**src/rtl/maxpool_stream_if.sv**
```systemverilog
// Stream bus between the sequencer and the 2x2 max-pool engine.
//
// Handshake: valid-only, no ready. A word on DI is consumed on every rising
// edge where DI_valid=1. A pooled word on DO is meaningful only on the cycle
// DO_valid=1, and the consumer must take it on that cycle.
//
// master: sequencer side (drives DI, receives DO).
// slave : pooling engine side (receives DI, drives DO).
interface maxpool_stream_if #(
    parameter int DATA_W = 16
);
    logic              DI_valid;
    logic [DATA_W-1:0] DI;
    logic              DO_valid;
    logic [DATA_W-1:0] DO;

    modport master (output DI_valid, output DI, input DO_valid, input DO);
    modport slave  (input DI_valid, input DI, output DO_valid, output DO);
endinterface

```
**src/rtl/maxpool_stream.sv**
```systemverilog
// Streaming 2x2, stride-2 max-pool engine.
// Input arrives row-major, ROW_LEN words per row. Even rows fold each
// horizontal pair into a line buffer. Odd rows fold their pair with the
// buffered entry and emit one pooled word per window.
// Optional feature macro: MAXPOOL_STREAM_RELU_EN. When it is defined, negative
// results are clamped to zero if SIGNED != 0.
module maxpool_stream #(
    parameter int DATA_W  = 16,
    parameter int ROW_LEN = 16,
    parameter int SIGNED  = 0
) (
    input  logic                 clk,
    input  logic                 rst,
    input  logic                 clear,
    maxpool_stream_if.slave      bus,
    output logic                 odd_row,
    output logic [15:0]          pair_cnt
);
    localparam int              CW       = $clog2(ROW_LEN);
    localparam int              HALF     = ROW_LEN / 2;
    localparam logic [CW-1:0]   COL_LAST = CW'(ROW_LEN - 1);

    localparam logic [0:0] ST_EVEN = 1'b0;
    localparam logic [0:0] ST_ODD  = 1'b1;

    // Maximum of two words. On a tie both operands are equal, so either one is correct.
    function automatic logic [DATA_W-1:0] max2(input logic [DATA_W-1:0] a,
                                               input logic [DATA_W-1:0] b);
        logic ge;
        if (SIGNED != 0) ge = ($signed(a) >= $signed(b));
        else             ge = (a >= b);
        return ge ? a : b;
    endfunction

    // Final output shaping, applied in the same cycle as the last compare
    function automatic logic [DATA_W-1:0] shape_out(input logic [DATA_W-1:0] r);
`ifdef MAXPOOL_STREAM_RELU_EN
        if ((SIGNED != 0) && r[DATA_W-1]) return '0;
        else                              return r;
`else
        return r;
`endif
    endfunction

    logic [0:0]        state_q, state_d;
    logic [CW-1:0]     col_q, col_d;
    logic [DATA_W-1:0] hold_q, hold_d;
    logic              do_valid_q, do_valid_d;
    logic [DATA_W-1:0] do_q, do_d;
    logic [15:0]       pair_cnt_q, pair_cnt_d;
    logic [DATA_W-1:0] linebuf_q [HALF];
    logic [DATA_W-1:0] linebuf_d [HALF];

    logic [DATA_W-1:0] h;
    logic [DATA_W-1:0] lb_rd;

    // Horizontal pair maximum: the held even-column word against the incoming odd-column word
    always_comb begin
        h = max2(hold_q, bus.DI);
    end

    // Line buffer read at the current column pair
    always_comb begin
        lb_rd = '0;
        for (int i = 0; i < HALF; i++) begin
            if (i == int'(col_q >> 1)) lb_rd = linebuf_q[i];
        end
    end

    // Next state: column walk, even/odd row FSM, line buffer fill, pooled output
    always_comb begin
        state_d    = state_q;
        col_d      = col_q;
        hold_d     = hold_q;
        do_valid_d = 1'b0;
        do_d       = do_q;
        pair_cnt_d = pair_cnt_q;
        for (int i = 0; i < HALF; i++) linebuf_d[i] = linebuf_q[i];

        if (clear) begin
            // Resync to the start of a row pair. A word presented this cycle is dropped.
            col_d      = '0;
            state_d    = ST_EVEN;
            pair_cnt_d = '0;
        end else if (bus.DI_valid) begin
            if (!col_q[0]) begin
                hold_d = bus.DI;
            end else if (state_q == ST_EVEN) begin
                for (int i = 0; i < HALF; i++) begin
                    if (i == int'(col_q >> 1)) linebuf_d[i] = h;
                end
            end else begin
                do_d       = shape_out(max2(lb_rd, h));
                do_valid_d = 1'b1;
            end

            if (col_q == COL_LAST) begin
                col_d = '0;
                if (state_q == ST_EVEN) begin
                    state_d = ST_ODD;
                end else begin
                    state_d    = ST_EVEN;
                    pair_cnt_d = pair_cnt_q + 16'd1;
                end
            end else begin
                col_d = col_q + 1'b1;
            end
        end
    end

    // Control and output registers. The synchronous reset takes priority over clear.
    always_ff @(posedge clk) begin
        if (rst) begin
            state_q    <= ST_EVEN;
            col_q      <= '0;
            hold_q     <= '0;
            do_valid_q <= 1'b0;
            do_q       <= '0;
            pair_cnt_q <= '0;
        end else begin
            state_q    <= state_d;
            col_q      <= col_d;
            hold_q     <= hold_d;
            do_valid_q <= do_valid_d;
            do_q       <= do_d;
            pair_cnt_q <= pair_cnt_d;
        end
    end

    // Line buffer storage. Its contents are not needed after reset, so it has no reset.
    always_ff @(posedge clk) begin
        for (int i = 0; i < HALF; i++) linebuf_q[i] <= linebuf_d[i];
    end

    assign bus.DO_valid = do_valid_q;
    assign bus.DO       = do_q;
    assign odd_row      = (state_q == ST_ODD);
    assign pair_cnt     = pair_cnt_q;

endmodule

```
**src/flat_wrapper.sv**
```systemverilog
// flat-port wrapper written by rule: the top's interface ports become plain ports
module maxpool_stream_flat 
#(
    parameter int DATA_W  = 16,
    parameter int ROW_LEN = 16,
    parameter int SIGNED  = 0
)
  (clk, rst, clear, odd_row, pair_cnt, bus_DI_valid, bus_DI, bus_DO_valid, bus_DO);
  maxpool_stream_if #(.DATA_W(DATA_W)) bus_i ();
  input  logic clk;
  input  logic rst;
  input  logic clear;
  output logic odd_row;
  output logic [15:0] pair_cnt;
  input wire logic [$bits(bus_i.DI_valid)-1:0] bus_DI_valid;
  input wire logic [$bits(bus_i.DI)-1:0] bus_DI;
  output wire logic [$bits(bus_i.DO_valid)-1:0] bus_DO_valid;
  output wire logic [$bits(bus_i.DO)-1:0] bus_DO;
  assign bus_i.DI_valid = bus_DI_valid;
  assign bus_i.DI = bus_DI;
  assign bus_DO_valid = bus_i.DO_valid;
  assign bus_DO = bus_i.DO;
  maxpool_stream #(.DATA_W(DATA_W), .ROW_LEN(ROW_LEN), .SIGNED(SIGNED)) u_core (.clk(clk), .rst(rst), .clear(clear), .bus(bus_i), .odd_row(odd_row), .pair_cnt(pair_cnt));
endmodule
```
**config.mk**
```make
export PLATFORM = asap7
export DESIGN_NAME = maxpool_stream_flat
export DESIGN_NICKNAME = d
export VERILOG_FILES = /design/src/rtl/maxpool_stream_if.sv /design/src/rtl/maxpool_stream.sv /design/src/flat_wrapper.sv
export SDC_FILE = /design/constraint.sdc
export NUM_CORES = 1
export LEC_CHECK = 0
export ABC_AREA = 1
export CAP_MARGIN = 20
export CORE_MARGIN = 0.5
export CORE_UTILIZATION = 45
export CORNER = TC
export DETAILED_ROUTE_END_ITERATION = 10
export DONT_BUFFER_PORTS = 1
export PLACE_DENSITY_LB_ADDON = 0.2
export SLEW_MARGIN = 40
export SYNTH_ARGS = -nofsm -noshare
export SYNTH_HDL_FRONTEND = slang
export SYNTH_SLANG_ARGS = --single-unit
```
**constraint.sdc**
```tcl
# times in ps, capacitances in fF
create_clock -name clk -period 1085 [get_ports clk]
set_input_delay 217 -clock clk [delete_from_list [all_inputs] [get_ports clk]]
set_output_delay 217 -clock clk [all_outputs]
set_load 0.5 [all_outputs]
```
**asap7_excerpts/config.mk**
```make
# From asap7/config.mk (excerpt)
# A value set with ?= is a default, which the design's own settings replace.
export DONT_USE_CELLS          = *x1p*_ASAP7* *xp*_ASAP7*
export DONT_USE_CELLS          += SDF* ICG*
export PLACE_DENSITY ?= 0.60
export MIN_ROUTING_LAYER       ?= M2
export MIN_CLK_ROUTING_LAYER   ?= M4
export MAX_ROUTING_LAYER       ?= M7
```
**asap7_excerpts/tech.lef**
```lef
# From asap7/lef/asap7_tech_1x_201209.lef (excerpt)
LAYER M2
  TYPE ROUTING ;
  DIRECTION HORIZONTAL ;
  WIDTH 0.018 ;
  PITCH 0.045 0.036 ;
END M2
LAYER M3
  TYPE ROUTING ;
  DIRECTION VERTICAL ;
  PITCH 0.036 ;
  WIDTH 0.018 ;
END M3
LAYER M4
  TYPE ROUTING ;
  DIRECTION HORIZONTAL ;
  PITCH 0.048 ;
  WIDTH 0.024 ;
END M4
LAYER M5
  TYPE ROUTING ;
  DIRECTION VERTICAL ;
  PITCH 0.048 ;
  WIDTH 0.024 ;
END M5
LAYER M6
  TYPE ROUTING ;
  DIRECTION HORIZONTAL ;
  PITCH 0.064 ;
  WIDTH 0.032 ;
END M6
LAYER M7
  TYPE ROUTING ;
  DIRECTION VERTICAL ;
  PITCH 0.064 ;
  WIDTH 0.032 ;
  TYPE ROUTING ;
  DIRECTION VERTICAL ;
END M7
# From asap7/lef/asap7sc7p5t_28_R_1x_220121a.lef (excerpt)
SITE asap7sc7p5t
  CLASS CORE ;
  SIZE 0.054 BY 0.270 ;
END asap7sc7p5t
```
**asap7_excerpts/setRC.tcl**
```tcl
# From asap7/setRC.tcl (excerpt)
# Resistance in kohm and capacitance in fF, per um of wire. Final timing uses extracted values instead.
set_layer_rc -layer M2 -resistance 4.62311E-02 -capacitance 1.84542E-01
set_layer_rc -layer M3 -resistance 3.63251E-02 -capacitance 1.53955E-01
set_layer_rc -layer M4 -resistance 2.03083E-02 -capacitance 1.89434E-01
set_layer_rc -layer M5 -resistance 1.93005E-02 -capacitance 1.71593E-01
set_layer_rc -layer M6 -resistance 1.18619E-02 -capacitance 1.76146E-01
set_layer_rc -layer M7 -resistance 1.25311E-02 -capacitance 1.47030E-01
set_wire_rc -signal -resistance 3.23151E-02 -capacitance 1.73323E-01
set_wire_rc -clock -resistance 5.13971E-02 -capacitance 1.44549E-01
```
**asap7_excerpts/cells.lib**
```liberty
/* An excerpt, not the whole library; the values are those that the flow read. Cells: for some kinds
   of gate, the type with the most total area after synthesis of run 1. It also covers part of the
   worst setup path after layout of run 1. Delay tables are given for some arcs of that path. The
   other tables are samples, cut to their first index points. All files have the units and
   conditions of the first. Everything else is left out. */
/* asap7/lib/NLDM/asap7sc7p5t_AO_RVT_TT_nldm_211120.lib.gz */
library (asap7sc7p5t_AO_RVT_TT_nldm_211120) {
  delay_model : table_lookup;
  capacitive_load_unit (1,ff);
  leakage_power_unit : "1pW";
  time_unit : "1ps";
  voltage_unit : "1V";
  input_threshold_pct_fall : 50;
  input_threshold_pct_rise : 50;
  nom_temperature : 25;
  nom_voltage : 0.7;
  output_threshold_pct_fall : 50;
  output_threshold_pct_rise : 50;
  slew_lower_threshold_pct_fall : 10;
  slew_lower_threshold_pct_rise : 10;
  slew_upper_threshold_pct_fall : 90;
  slew_upper_threshold_pct_rise : 90;
  operating_conditions (PVT_0P7V_25C) {
    process : 1;
    temperature : 25;
    voltage : 0.7;
  }
  lu_table_template (delay_template_7x7_x1) {
    variable_1 : input_net_transition;
    variable_2 : total_output_net_capacitance;
  }
  cell (AO21x1_ASAP7_75t_R) {
    area : 0.08748;
    leakage_power () {
      value : 121.333;
    }
    pin (Y) {
      direction : output;
      function : "(A1 * A2) + (B)";
      max_capacitance : 46.08;
    }
    pin (A1) {
      direction : input;
      capacitance : 0.556025;
    }
    pin (A2) {
      direction : input;
      capacitance : 0.57002;
    }
    pin (B) {
      direction : input;
      capacitance : 0.570737;
    }
  }
  cell (AOI21x1_ASAP7_75t_R) {
    area : 0.11664;
    pin (Y) {
      direction : output;
      function : "(!A1 * !B) + (!A2 * !B)";
      max_capacitance : 23.04;
      timing () {
        related_pin : "A2";
        timing_sense : negative_unate;
        timing_type : combinational;
        cell_rise (delay_template_7x7_x1) {
          index_1 ("5, 10, 20, 40, 80, 160, 320");
          index_2 ("0.36, 0.72, 1.44, 2.88, 5.76, 11.52, 23.04");
          values ( \
            "8.81627, 10.2534, 13.0825, 18.6841, 29.846, 52.1161, 96.6249", \
            "10.205, 11.6247, 14.4887, 20.0967, 31.2791, 53.5571, 98.0454", \
            "12.4691, 14.1163, 17.1697, 22.8172, 33.9947, 56.2696, 100.784", \
            "15.6743, 17.6764, 21.3561, 27.8388, 39.3208, 61.6117, 106.311", \
            "20.0445, 22.7222, 27.3163, 35.4464, 48.9634, 72.4076, 117.14", \
            "26.1347, 29.6034, 35.6474, 46.218, 63.007, 91.2883, 138.723", \
            "35.3782, 39.8761, 47.9934, 61.3944, 83.2175, 118.549, 175.997" \
          );
        }
      }
    }
    pin (A1) {
      direction : input;
      capacitance : 1.11252;
    }
    pin (A2) {
      direction : input;
      capacitance : 0.963289;
    }
    pin (B) {
      direction : input;
      capacitance : 1.13437;
    }
  }
}
/* asap7/lib/NLDM/asap7sc7p5t_INVBUF_RVT_TT_nldm_220122.lib.gz */
library (asap7sc7p5t_INVBUF_RVT_TT_nldm_211120) {
  lu_table_template (delay_template_7x7_x1) {
    variable_1 : input_net_transition;
    variable_2 : total_output_net_capacitance;
  }
  cell (INVx2_ASAP7_75t_R) {
    area : 0.05832;
    pin (Y) {
      direction : output;
      function : "!A";
      max_capacitance : 92.16;
      timing () {
        related_pin : "A";
        timing_sense : negative_unate;
        timing_type : combinational;
        cell_fall (delay_template_7x7_x1) {
          index_1 ("5, 10, 20, 40, 80, 160, 320");
          index_2 ("1.44, 2.88, 5.76, 11.52, 23.04, 46.08, 92.16");
          values ( \
            "5.72438, 8.12161, 12.8499, 22.1735, 40.862, 78.2716, 153.012", \
            "7.30973, 9.83937, 14.5092, 23.8839, 42.5137, 79.938, 154.639", \
            "9.59509, 12.9774, 18.1067, 27.4291, 46.1422, 83.5147, 158.124", \
            "12.5998, 17.2747, 24.2315, 34.7631, 53.3924, 90.5851, 165.239", \
            "16.4394, 22.9061, 32.6405, 46.77, 67.9027, 104.956, 179.416", \
            "21.1929, 30.1373, 43.4081, 62.7872, 91.71, 134.283, 208.809", \
            "26.7563, 38.9331, 57.5861, 84.5454, 124.127, 182.486, 267.653" \
          );
        }
      }
    }
    pin (A) {
      direction : input;
      capacitance : 1.19281;
    }
  }
}
/* asap7/lib/NLDM/asap7sc7p5t_SEQ_RVT_TT_nldm_220123.lib */
library (asap7sc7p5t_SEQ_RVT_TT_nldm_220123) {
  power_lut_template (passive_power_template_7x1) {
    variable_1 : input_transition_time;
  }
  cell (DFFHQNx1_ASAP7_75t_R) {
    area : 0.2916;
    leakage_power () {
      value : 229.737;
    }
    pin (QN) {
      direction : output;
      function : "IQN";
      max_capacitance : 46.08;
    }
    pin (CLK) {
      direction : input;
      capacitance : 0.474736;
      internal_power () {
        when : "(!D * !QN)";
        fall_power (passive_power_template_7x1) {
          index_1 ("5, 10, 20");
          values ( \
            "0.573837, 0.570405, 0.564506" \
          );
        }
      }
    }
    pin (D) {
      direction : input;
      capacitance : 0.558822;
    }
    ff (IQN,IQNN) {
      clocked_on : "CLK";
      next_state : "!D";
    }
  }
}
/* asap7/lib/NLDM/asap7sc7p5t_SIMPLE_RVT_TT_nldm_211120.lib.gz */
library (asap7sc7p5t_SIMPLE_RVT_TT_nldm_211120) {
  lu_table_template (delay_template_7x7_x1) {
    variable_1 : input_net_transition;
    variable_2 : total_output_net_capacitance;
  }
  power_lut_template (power_template_7x7_x1) {
    variable_1 : input_transition_time;
    variable_2 : total_output_net_capacitance;
  }
  cell (NAND2x1_ASAP7_75t_R) {
    area : 0.08748;
    leakage_power () {
      value : 91.2355;
    }
    pin (Y) {
      direction : output;
      function : "(!A) + (!B)";
      max_capacitance : 46.08;
      timing () {
        related_pin : "B";
        timing_sense : negative_unate;
        timing_type : combinational;
        cell_rise (delay_template_7x7_x1) {
          index_1 ("5, 10, 20, 40, 80, 160, 320");
          index_2 ("0.72, 1.44, 2.88, 5.76, 11.52, 23.04, 46.08");
          values ( \
            "8.419, 11.4826, 17.3441, 28.825, 51.5979, 97.0323, 187.847", \
            "10.162, 13.1686, 19.0423, 30.5922, 53.3917, 98.8044, 189.635", \
            "13.3084, 16.7799, 22.6515, 34.1504, 57.0868, 102.469, 193.251", \
            "17.7759, 22.5123, 29.8862, 41.8162, 64.6018, 110.272, 200.694", \
            "24.1527, 30.6965, 40.686, 55.8825, 79.3889, 124.63, 215.237", \
            "33.4962, 42.2914, 56.0224, 77.1194, 108.249, 155.287, 246.146", \
            "47.5216, 58.9688, 78.0247, 106.629, 149.89, 212.137, 307.112" \
          );
        }
      }
    }
    pin (A) {
      direction : input;
      capacitance : 0.990183;
    }
    pin (B) {
      direction : input;
      capacitance : 0.990331;
    }
  }
  cell (NOR2x1_ASAP7_75t_R) {
    area : 0.08748;
    leakage_power () {
      value : 82.0628;
    }
    pin (Y) {
      direction : output;
      function : "(!A * !B)";
      max_capacitance : 46.08;
      internal_power () {
        related_pin : "B";
        rise_power (power_template_7x7_x1) {
          index_1 ("5, 10");
          index_2 ("0.72, 1.44");
          values ( \
            "0.228081, 0.232551", \
            "0.22085, 0.227728" \
          );
        }
      }
    }
    pin (A) {
      direction : input;
      capacitance : 1.00136;
    }
    pin (B) {
      direction : input;
      capacitance : 1.01718;
    }
  }
}
```
# The excerpt's cells in the synthesized netlist of run 1
# synth_cell_usage
cell	count	area_um2
DFFHQNx1	182	53.071
NOR2x1	227	19.858
AO21x1	127	11.110
AOI21x1	82	9.564
NAND2x1	102	8.923
INVx2	9	0.525
types not in the excerpt (32)	468	42.851
total	1197	145.902

# Cell delays on the worst setup path of the routed design of run 1
# Loads are pin plus wire capacitance. Wire resistance can move a delay away from a plain table lookup.
# layout_launch
path_kind	in2reg
input_arrival_ps	217.0
# layout_path_arcs
cell	arc	edge_in_out	wire_delay_in_ps	in_slew_ps	load_cap_fF	arc_delay_ps
XNOR2x2	A->Y	rise->fall	0.1	0.5	1.05	31.2
NOR2x1	B->Y	fall->rise	0.1	10.9	2.19	15.9
AOI21x1	A1->Y	rise->fall	0.1	24.3	1.13	14.7
OAI21x1	A2->Y	fall->rise	0.1	16.0	14.41	65.5
INVx2	A->Y	rise->fall	1.5	136.2	17.98	71.1
BUFx3	A->Y	fall->fall	0.4	97.0	21.59	61.0
NAND3x1	B->Y	fall->rise	6.6	63.0	3.12	42.0
NAND2x1	A->Y	rise->fall	0.5	46.5	3.95	25.8
OAI21x1	A2->Y	fall->rise	0.2	32.9	1.14	18.5
NOR2x1	B->Y	rise->fall	0.1	25.3	1.03	14.1
NAND2x1	A->Y	fall->rise	0.1	14.5	1.21	15.8
OAI21x1	A1->Y	rise->fall	0.1	18.1	2.31	15.2
AOI21x1	A2->Y	fall->rise	0.2	21.8	17.81	78.9
AOI21x1	A2->Y	rise->fall	3.4	168.4	1.16	26.1
NAND2x1	B->Y	fall->rise	0.1	32.9	1.10	18.4
AOI21x1	A2->Y	rise->fall	0.1	19.6	0.60	10.5
# layout_capture
arrival_time_ps	755.3
required_time_ps	1159.7
slack_ps	404.4

==> results by group, run 1 <==
Timing
  • Slew margin rel.: 45.11%
  • Worst-Margin Slew: 175.7 ps
  • Final Skew: 6.403 ps
  • Final hold vios: 0
  • Fin crit share: 62.73%
  • RSZ-0062 raised after global routing: no
  • Slew Limit Fails: 0
  • F_max: approximately 1500 MHz
  • Setup_tns: 0 ps
  • Min cycle time layout: approximately 700 ps
  • Setup violators final: 0

Route
  • Antenna Nets Post-Route: 0
  • Vias: 9625
  • WL M2: 1275 µm
  • 1st-iter DRT viols: 123
  • WL M3: 1428 µm
  • DRT Pass-1 Iters: 4
  • Max layer used: M5
  • Vias/cell: 7.308
  • Final WL: 2948 µm
  • Wirelength per Cell: 2.238 µm
  • Wire length on M4: 189 µm
  • Post-route DRC violation count: 0

Logic synthesis
  • Top_reg_cell synth: DFFHQNx1
  • Syn Area/Cell: 0.1219 µm²
  • Seq cells post-synth: 182
  • FFs w/ async S/R, synth: 0%
  • Seq/Total Area, Yosys: approximately 36%
  • Mapped Area: 145.9 µm²
  • Ys Warns: 1
  • Distinct cell type count after synthesis: 38
  • Syn nets: 1217
  • Synthesized instance count: 1197

Global routing
  • First-pass GRT wire length: 4556 µm
  • Largest net degree at the start of global routing: 33
  • Gr ovfl total: 0
  • Vias in the first global route: 8449
  • Tot GR Track Use: between 10% and 20%

Clock network
  • Clock Path Buffers: 2
  • H-tree level count: 4
  • Reg clk slew, reported paths: between 15 and 20 ps
  • Post-CTS Resized: 0
  • CTS Hold Bufs: 0
  • Clock sinks: 182
  • CTS tree: done
  • Clk root buf: BUFx4
  • Post-CTS Setup Bufs: 0
  • Worst-Skew Late Latency: a little under 90 ps
  • CTS Buf Count: 17

Layout
  • Final nets: 1193
  • Final cell area excluding filler cells: 152.8 µm²
  • Synth-to-Final Area Change: 4.707%
  • Share of cells above drive strength 1: 11.73%
  • ANT cells: 0
  • Fill count: 1644

Floorplanning
  • Die ar.: 361.2 µm²
  • Starting Density: 45.67%
  • Floorplan Core Area: between 300 and 400 µm²
  • Die width: around 19 µm
  • Rows: 66
  • Ports: 54
  • Height of the die: 19.01 µm

Power
  • Int Pwr: 0.3414 mW
  • Logic gate share of total power: 20.4%
  • Peak supply drop: 1100 µV
  • Lkg Pwr: ~140 nW
  • Seq pwr share: 44.1%
  • P_sw: between 0.15 and 0.2 mW
  • Clock network power share: 35.6%
  • Switch share: 30.63%
  • Pwr dens: 3223 mW/mm²

Worst setup path
  • Worst EP required: about 1200 ps
  • Max incr delay on CP: 79 ps
  • Cell Chain, Critical Path: XNOR2x2, NOR2x1, AOI21x1, OAI21x1, INVx2, BUFx3, NAND3x1, NAND2x1, OAI21x1, NOR2x1, NAND2x1, OAI21x1, AOI21x1, AOI21x1, NAND2x1, AOI21x1
  • CP most frequent cell: AOI21x1
  • CP Capture Type: flop
  • Startpoint types: input pin
  • Crit Path Category: in2reg
  • CP Max Fanout: 17
  • Arrival @ worst endpoint: ~760 ps
  • Max stage delay cell, worst path: AOI21x1

Placement
  • IO Port Bufs: 0
  • Placed cell area: 146.0 µm²
  • RD Place Congestion: 0.5400
  • Post-DP HPWL: 2054 µm

Hold path
  • Worst Hold Class: reg2reg

Status
  • Status: completed

Run
  • Max_cap viols: 0
-- cell usage in the layout (no fill, tap or decap), drive strengths merged --
cell type,instances
OR5,1
XNOR2,12
INV,163
OA22,12
NOR2,229
AOI221,2
OA21,6
XOR2,1
NAND3,14
AOI22,2
AND2,23
MAJ,2
AO22,1
NAND2,105
AOI211,12
AND3,22
OR3,19
OR4,31
OAI22,11
BUF,43
OA211,17
NOR3,4
AOI21,82
AND5,1
DFFHQN,182
OR2,1
AND4,7
AO21,127
OAI21,53
-- critical path, delay by kind of cell --
family / cells / cell delay, ps
xor gates and xnor gates: 1 / 31
AOI/OAI and AO/OA: 7 / 229
buffers and inverters: 2 / 132
and+or+nand+nor: 6 / 132
-- logic make-up (layout without fill, tap and decap cells) --
logic type / after synthesis / after routing / share of synthesized area (%)
AO/OA/AOI/OAI: 325 / 325 / 24.49
XOR/XNOR: 13 / 13 / 1.469
buffers and inverters: 218 / 206 / 8.434
AND/OR/NAND/NOR: 457 / 457 / 29.05
flip-flops: 182 / 182 / 36.37
adder cells (fa/ha/maj): 2 / 2 / 0.1799
-- per-stage QoR --
stage	worst slack (ps)	std cells	hold slack (ps)	power, mW	utilization [%]
global placement	207.8	1275	61.84	0.3221	45.46
floorplan	458.5	1197	58.86	0.3128	-
global route	386.5	1317	67.64	0.5044	47.82
CTS	289.2	1311	64.38	0.4922	47.44
detailed placement	199.2	1280	64.30	0.3225	45.69
finish	404.4	1317	64.83	0.4924	47.82
-- per-layer routing --
layer  vias to the layer above  track usage, %
M4                          49           2.784
M7                           -               0
M3                         389           19.82
M6                           0               0
M1                        3856               -
M5                           0           2.134
M2                        5331           24.52
-- sequential cells by signal, indices dropped and copies added (netlist names) --
name / cells
u_core.linebuf_q: 128
u_core.hold_q: 16
u_core.bus.DO: 16
u_core.pair_cnt: 16
u_core.bus.DO_valid: 1
u_core.odd_row: 1
u_core.col_q: 4
-- final cells by class --
cell class	count	area [µm²]	area share, %
multi-input cells	797	80.53	52.71
clock buffers	21	4.564	2.987
inverters	153	6.838	4.476
well taps	132	3.849	2.520
clock inverters	10	1.006	0.6585
flip-flops and latches	182	53.07	34.74
repair buffers	22	2.916	1.909
-- cells in the mapped netlist, types with 6 or more instances --
library cell	count	area, µm²
OA211x2	17	1.983
INVx2	9	0.5249
OA22x2	12	1.750
AND4x1	7	0.7144
NOR2x1	227	19.86
OR3x1	19	1.662
INVx1	144	6.299
AOI211x1	12	2.100
AOI21x1	82	9.564
AO21x1	127	11.11
AND2x2	22	1.925
DFFHQNx1	182	53.07
OAI21x1	53	6.182
BUFx2	48	3.499
OAI22x1	11	1.604
XNOR2x2	8	1.283
NAND2x1	102	8.923
AND3x1	22	1.925
NAND3x1	13	2.085
OR4x1	31	3.164
BUFx4f	9	1.050
OA21x2	6	0.6124
-- final timing paths --
| path | slack [ps] | end | startpoint | cells past startpoint |
|---|---|---|---|---|
| setup reg to reg | 423 | u_core.bus.DO[1]$_SDFFE_PP0P_ | u_core.col_q[2]$_SDFFE_PP0P_ | 15 |
| hold / removal | 65 | u_core.bus.DO[15]$_SDFFE_PP0P_ | u_core.bus.DO[15]$_SDFFE_PP0P_ | 1 |
| setup / recovery | 404 | u_core.bus.DO[1]$_SDFFE_PP0P_ | bus_DI[10] | 16 |
| hold reg to reg | 65 | u_core.bus.DO[15]$_SDFFE_PP0P_ | u_core.bus.DO[15]$_SDFFE_PP0P_ | 1 |
-- power by group through the flow --
stage	combinational, mW	sequential (mW)	clock, mW
2_1_floorplan	0.0894	0.223	0
3_3_place_gp	0.0980	0.224	0
3_5_place_dp	0.0985	0.224	0
4_1_cts	0.0987	0.217	0.176
5_1_grt	0.105	0.217	0.182
6_report	0.100	0.217	0.175
No activity file was read; power rests on OpenSTA's default activity.
==> run 2: changes to the inputs <==
==> constraint.sdc (replaced) <==
# times in ps, capacitances in fF
create_clock -name clk -period 610 [get_ports clk]
set_input_delay 122 -clock clk [delete_from_list [all_inputs] [get_ports clk]]
set_output_delay 122 -clock clk [all_outputs]
set_load 0.5 [all_outputs]
==> results by group, run 2 (synthesis gave the netlist of run 1 again) <==
Status
  • Status: completed

Timing
  • Final Skew: 6.851 ps
  • Min Hold Slack: 29.55 ps
  • Setup_tns: 0 ps
  • Setup violators final: 0
  • F_max: 1837 MHz
  • Slew Limit Fails: 0
  • Final hold vios: 0
  • Fin crit share: around nine tenths
  • RSZ-0062 raised after global routing: no
  • Slew margin rel.: 51.58%
  • Min cycle time layout: 544.5 ps
  • Worst-Margin Slew: 155.0 ps

Placement
  • Placed cell area: 146.7 µm²
  • Post-DP HPWL: approximately 2100 µm
  • RD Place Congestion: 0.5441
  • IO Port Bufs: 0

Global routing
  • Gr ovfl total: 0
  • Vias in the first global route: roughly 8500
  • Largest net degree at the start of global routing: 33
  • Tot GR Track Use: 10.06%
  • First-pass GRT wire length: 4557 µm

Worst setup path
  • Cell Chain, Critical Path: BUFx6f, AND3x1, INVx1, NOR2x1, NOR3x1, INVx1, NOR2x1, INVx1, AOI21x1, NOR2x1, NAND3x1, NOR2x1, AOI21x1, BUFx3, AOI21x1, NAND2x1, AOI21x1
  • Worst EP required: 690 ps
  • Arrival @ worst endpoint: 624 ps
  • CP Capture Type: flop
  • Worst reg2reg startpoint: u_core.col_q[3]$_SDFFE_PP0P_
  • Max stage delay cell, worst path: DFFHQNx1
  • Worst setup startpoint: u_core.col_q[3]$_SDFFE_PP0P_
  • R2R setup slack: 66 ps
  • R2R depth: 17
  • Crit Path Category: reg2reg
  • Max incr delay on CP: 87 ps
  • Worst setup path endpoint: u_core.bus.DO[6]$_SDFFE_PP0P_
  • End of the worst register-to-register path: u_core.bus.DO[6]$_SDFFE_PP0P_
  • Startpoint types: flop
  • CP Max Fanout: 15

Floorplanning
  • Rows: 66
  • Starting Density: 45.67%
  • Die width: 19.01 µm
  • Die ar.: 361.2 µm²
  • Height of the die: 19.01 µm
  • Ports: 54
  • Floorplan Core Area: 319.5 µm²

Clock network
  • Post-CTS Setup Bufs: 0
  • Clk root buf: BUFx4
  • Clock sinks: 182
  • Worst-Skew Late Latency: a little under 90 ps
  • Post-CTS Resized: 0
  • H-tree level count: 4
  • CTS Hold Bufs: 0
  • CTS Buf Count: 17
  • Clock Path Buffers: 2
  • CTS tree: done
  • Reg clk slew, reported paths: 18 ps

Layout
  • Biggest register: u_core.linebuf_q
  • Share of cells above drive strength 1: 12.25%
  • Commonest non-fill, non-tap cell in the layout: NOR2x1
  • Fill count: between 1500 and 2000
  • Most frequent cells in the layout: 227 x NOR2x1, 182 x DFFHQNx1, 143 x INVx1, 127 x AO21x1, 102 x NAND2x1
  • Synth-to-Final Area Change: 5.016%
  • Largest register FFs: 128
  • Final cell area excluding filler cells: roughly 150 µm²
  • Final nets: 1199
  • ANT cells: 0

Power
  • Total power: 0.8698 mW
  • Peak supply drop: 2294 µV
  • Lkg Pwr: 135.7 nW
  • Pwr dens: about 5700 mW/mm²

Route
  • Vias: 9539
  • DRT Pass-1 Iters: 2
  • Wirelength per Cell: 2.228 µm
  • Antenna Nets Post-Route: 0
  • Vias/cell: between 7 and 8
  • Post-route DRC violation count: 0
  • 1st-iter DRT viols: between 150 and 200
  • Final WL: 2950 µm

Run
  • Max_cap viols: 0

Hold path
  • Worst Hold Class: in2reg
==> run 2: power by group <==
part	internal [mW]	switching [mW]
clock network	0.161	0.145
logic	0.0651	0.113
registers	0.374	0.0113
==> run 2: metal layers <==
layer,track usage (%),up-vias,wire length [µm]
M1,-,3868,-
M2,25.35,5228,1314
M3,19.52,405,1387
M4,2.515,38,205
M5,1.696,0,42
M6,0,0,0
M7,0,-,0
==> run 2: how the worst min path moves through the flow <==
stage	start	end	slack, ps	depth (start not counted)
after floorplan	u_core.bus.DO[15]$_SDFFE_PP0P_	u_core.bus.DO[15]$_SDFFE_PP0P_	59	1
after global placement	u_core.pair_cnt[1]$_SDFFE_PP0P_	u_core.pair_cnt[1]$_SDFFE_PP0P_	64	2
after detailed placement	u_core.pair_cnt[1]$_SDFFE_PP0P_	u_core.pair_cnt[1]$_SDFFE_PP0P_	65	2
after CTS	rst	u_core.bus.DO[14]$_SDFFE_PP0P_	26	1
after global routing	rst	u_core.bus.DO[10]$_SDFFE_PP0P_	23	1
final	rst	u_core.bus.DO[10]$_SDFFE_PP0P_	30	1
==> run 2: per-stage QoR <==
stage / util, % / worst slack [ps] / std cells
6_report: 47.96 / 65.52 / 1324
5_1_grt: 47.96 / 43.45 / 1324
4_1_cts: 47.81 / 64.24 / 1322
3_5_place_dp: 45.91 / 64.79 / 1290
3_3_place_gp: 45.81 / 67.13 / 1287
2_1_floorplan: - / 78.48 / 1197
==> run 2: worst max-delay path: cells and delay by family, from the launching register on <==
family,cells,cell delay [ps]
and+or+nand+nor,8,181
DFF,1,87
buffers and inverters,5,190
AOI/OAI and AO/OA,4,65
==> run 2: layout make-up <==
cell class / instances / area (µm²) / area share [%]
clock buffer: 23 / 4.520 / 2.950
clock inverter: 9 / 1.560 / 1.018
inverter: 153 / 6.838 / 4.463
multi-input combinational: 797 / 80.53 / 52.56
sequential: 182 / 53.07 / 34.64
tap: 132 / 3.849 / 2.512
timing repair buffer: 28 / 2.858 / 1.865
==> run 3: changes to the inputs <==
==> constraint.sdc (replaced) <==
# times in ps, capacitances in fF
create_clock -name clk -period 635 [get_ports clk]
set_input_delay 127 -clock clk [delete_from_list [all_inputs] [get_ports clk]]
set_output_delay 127 -clock clk [all_outputs]
set_load 0.5 [all_outputs]
==> results by group, run 3 (synthesis gave the netlist of run 1 again) <==
Worst setup path
  • Arrival @ worst endpoint: 631 ps
  • R2R depth: 16
  • Max incr delay on CP: ~97 ps
  • Startpoint types: flop
  • Cell Chain, Critical Path: INVx2, NAND2x1, OR3x1, NOR2x1, NAND2x1, NOR2x1, AND3x1, AND3x1, NAND2x1, NOR2x1, NAND2x1, NOR2x1, NAND2x1, NOR2x1, AND2x2, NOR2x1
  • CP most frequent cell: NOR2x1
  • Worst EP required: 708 ps
  • Crit Path Category: reg2reg
  • Max stage delay cell, worst path: DFFHQNx1
  • CP Max Fanout: 18
  • CP Capture Type: flop

Layout
  • Fill count: 1682
  • Largest register FFs: 128
  • Final nets: 1197
  • Synth-to-Final Area Change: 5.326%
  • Non-filler cells in the finished layout: approximately 1300
  • Multi-input gate area: 80.53 µm²
  • ANT cells: 0
  • Most frequent cells in the layout: 227 x NOR2x1, 182 x DFFHQNx1, 143 x INVx1, 127 x AO21x1, 102 x NAND2x1
  • Share of cells above drive strength 1: 12.10%
  • Register area: roughly 53 µm²
  • Commonest non-fill, non-tap cell in the layout: NOR2x1
  • Biggest register: u_core.linebuf_q

Route
  • DRT Pass-1 Iters: 4
  • Vias: ~9600
  • Post-route DRC violation count: 0
  • Wirelength per Cell: 2.241 µm
  • 1st-iter DRT viols: about 140
  • Antenna Nets Post-Route: 0
  • Final WL: between 2000 and 3000 µm
  • Vias/cell: roughly 7.2

Clock network
  • Reg clk slew, reported paths: 19 ps
  • Clock sinks: 182
  • CTS Buf Count: 17
  • H-tree level count: 4
  • Post-CTS Setup Bufs: 0
  • Post-CTS Resized: 0
  • Clock Path Buffers: 2
  • Clk root buf: BUFx4
  • CTS tree: done
  • Worst-Skew Late Latency: 88 ps
  • CTS Hold Bufs: 0

Timing
  • Worst-Margin Slew: 168.9 ps
  • F_max: 1793 MHz
  • RSZ-0062 raised after global routing: no
  • Min Hold Slack: 35.95 ps
  • Final Skew: 6.577 ps
  • Setup violators final: 0
  • Final hold vios: 0
  • Min cycle time layout: 557.6 ps
  • Final setup margin: 77.36 ps
  • Setup_tns: 0 ps
  • Slew Limit Fails: 0
  • Fin crit share: 87.82%
  • Slew margin rel.: 47.21%

Global routing
  • Vias in the first global route: 8617
  • First-pass GRT wire length: roughly 4600 µm
  • Gr ovfl total: 0
  • Tot GR Track Use: 10.19%
  • Largest net degree at the start of global routing: 33

Placement
  • Post-DP HPWL: between 2000 and 2500 µm
  • Placed Cells: 1288
  • Setup WS pre-CTS: 70.63 ps
  • RD Place Congestion: 0.5579
  • IO Port Bufs: 0

Hold path
  • Hold path cells: 1
  • Worst Hold Class: in2reg

Floorplanning
  • Rows: 66
  • Die ar.: around 360 µm²
  • Starting Density: between 40% and 50%
  • Ports: 54
  • Height of the die: 19.01 µm
  • Floorplan Core Area: between 300 and 400 µm²
  • Die width: between 15 and 20 µm

Power
  • Switch share: 32.55%
  • Pwr dens: 5351 mW/mm²
  • Logic gate share of total power: 20.6%
  • Clock network power share: about 34%
  • Seq pwr share: between 40% and 50%
  • Int Pwr: 0.5545 mW
  • Lkg Pwr: 135.0 nW
  • P_sw: 0.2677 mW
  • Peak supply drop: between 1500 and 2000 µV

Status
  • Status: completed

Run
  • Max_cap viols: 0
## run 3: routing by layer
metal	wire length, µm	vias up	track usage, %
M7	0	-	0
M1	-	3864	-
M3	1423	346	20.04
M5	58	0	2.022
M6	0	0	0
M2	1289	5304	24.92
M4	191	45	2.709
## run 3: power groups by stage
stage	sequential (mW)	combinational, mW	clock, mW
after floorplan	0.382	0.153	0
after global placement	0.383	0.170	0
after detailed placement	0.383	0.171	0
after CTS	0.370	0.171	0.286
after global routing	0.370	0.179	0.295
final	0.370	0.170	0.283
## run 3: cell type report
type	count	area share (%)
clock buffers	18	2.324
clock inverters	14	1.983
inverters	153	4.450
multi-input cells	797	52.40
flip-flops and latches	182	34.54
well taps	132	2.505
repair buffers	26	1.803
## run 3: worst paths after layout
check                                                  startpoint                                 to  slack, ps
worst max-delay path                 u_core.col_q[3]$_SDFFE_PP0P_   u_core.pair_cnt[13]$_SDFFE_PP0P_         77
worst min-delay path                                          rst     u_core.bus.DO[10]$_SDFFE_PP0P_         36
worst max register to register       u_core.col_q[3]$_SDFFE_PP0P_   u_core.pair_cnt[13]$_SDFFE_PP0P_         77
worst min register to register  u_core.linebuf_q[0][28]$_DFFE_PP_  u_core.linebuf_q[0][28]$_DFFE_PP_         65
## run 3: through the flow
stage / util (%) / total power, mW / area (µm²)
floorplan: - / 0.5343 / 145.9
global placement: 45.79 / 0.5524 / 146.3
detailed placement: 45.91 / 0.5533 / 146.7
CTS: 47.98 / 0.8275 / 153.3
global route: 48.10 / 0.8448 / 153.7
finish: 48.10 / 0.8224 / 153.7
## run 3: critical path, delay by kind of cell, from the launching register on
family,cells,cell delay [ps]
DFF,1,97
and+or+nand+nor,15,376
buffers and inverters,1,62
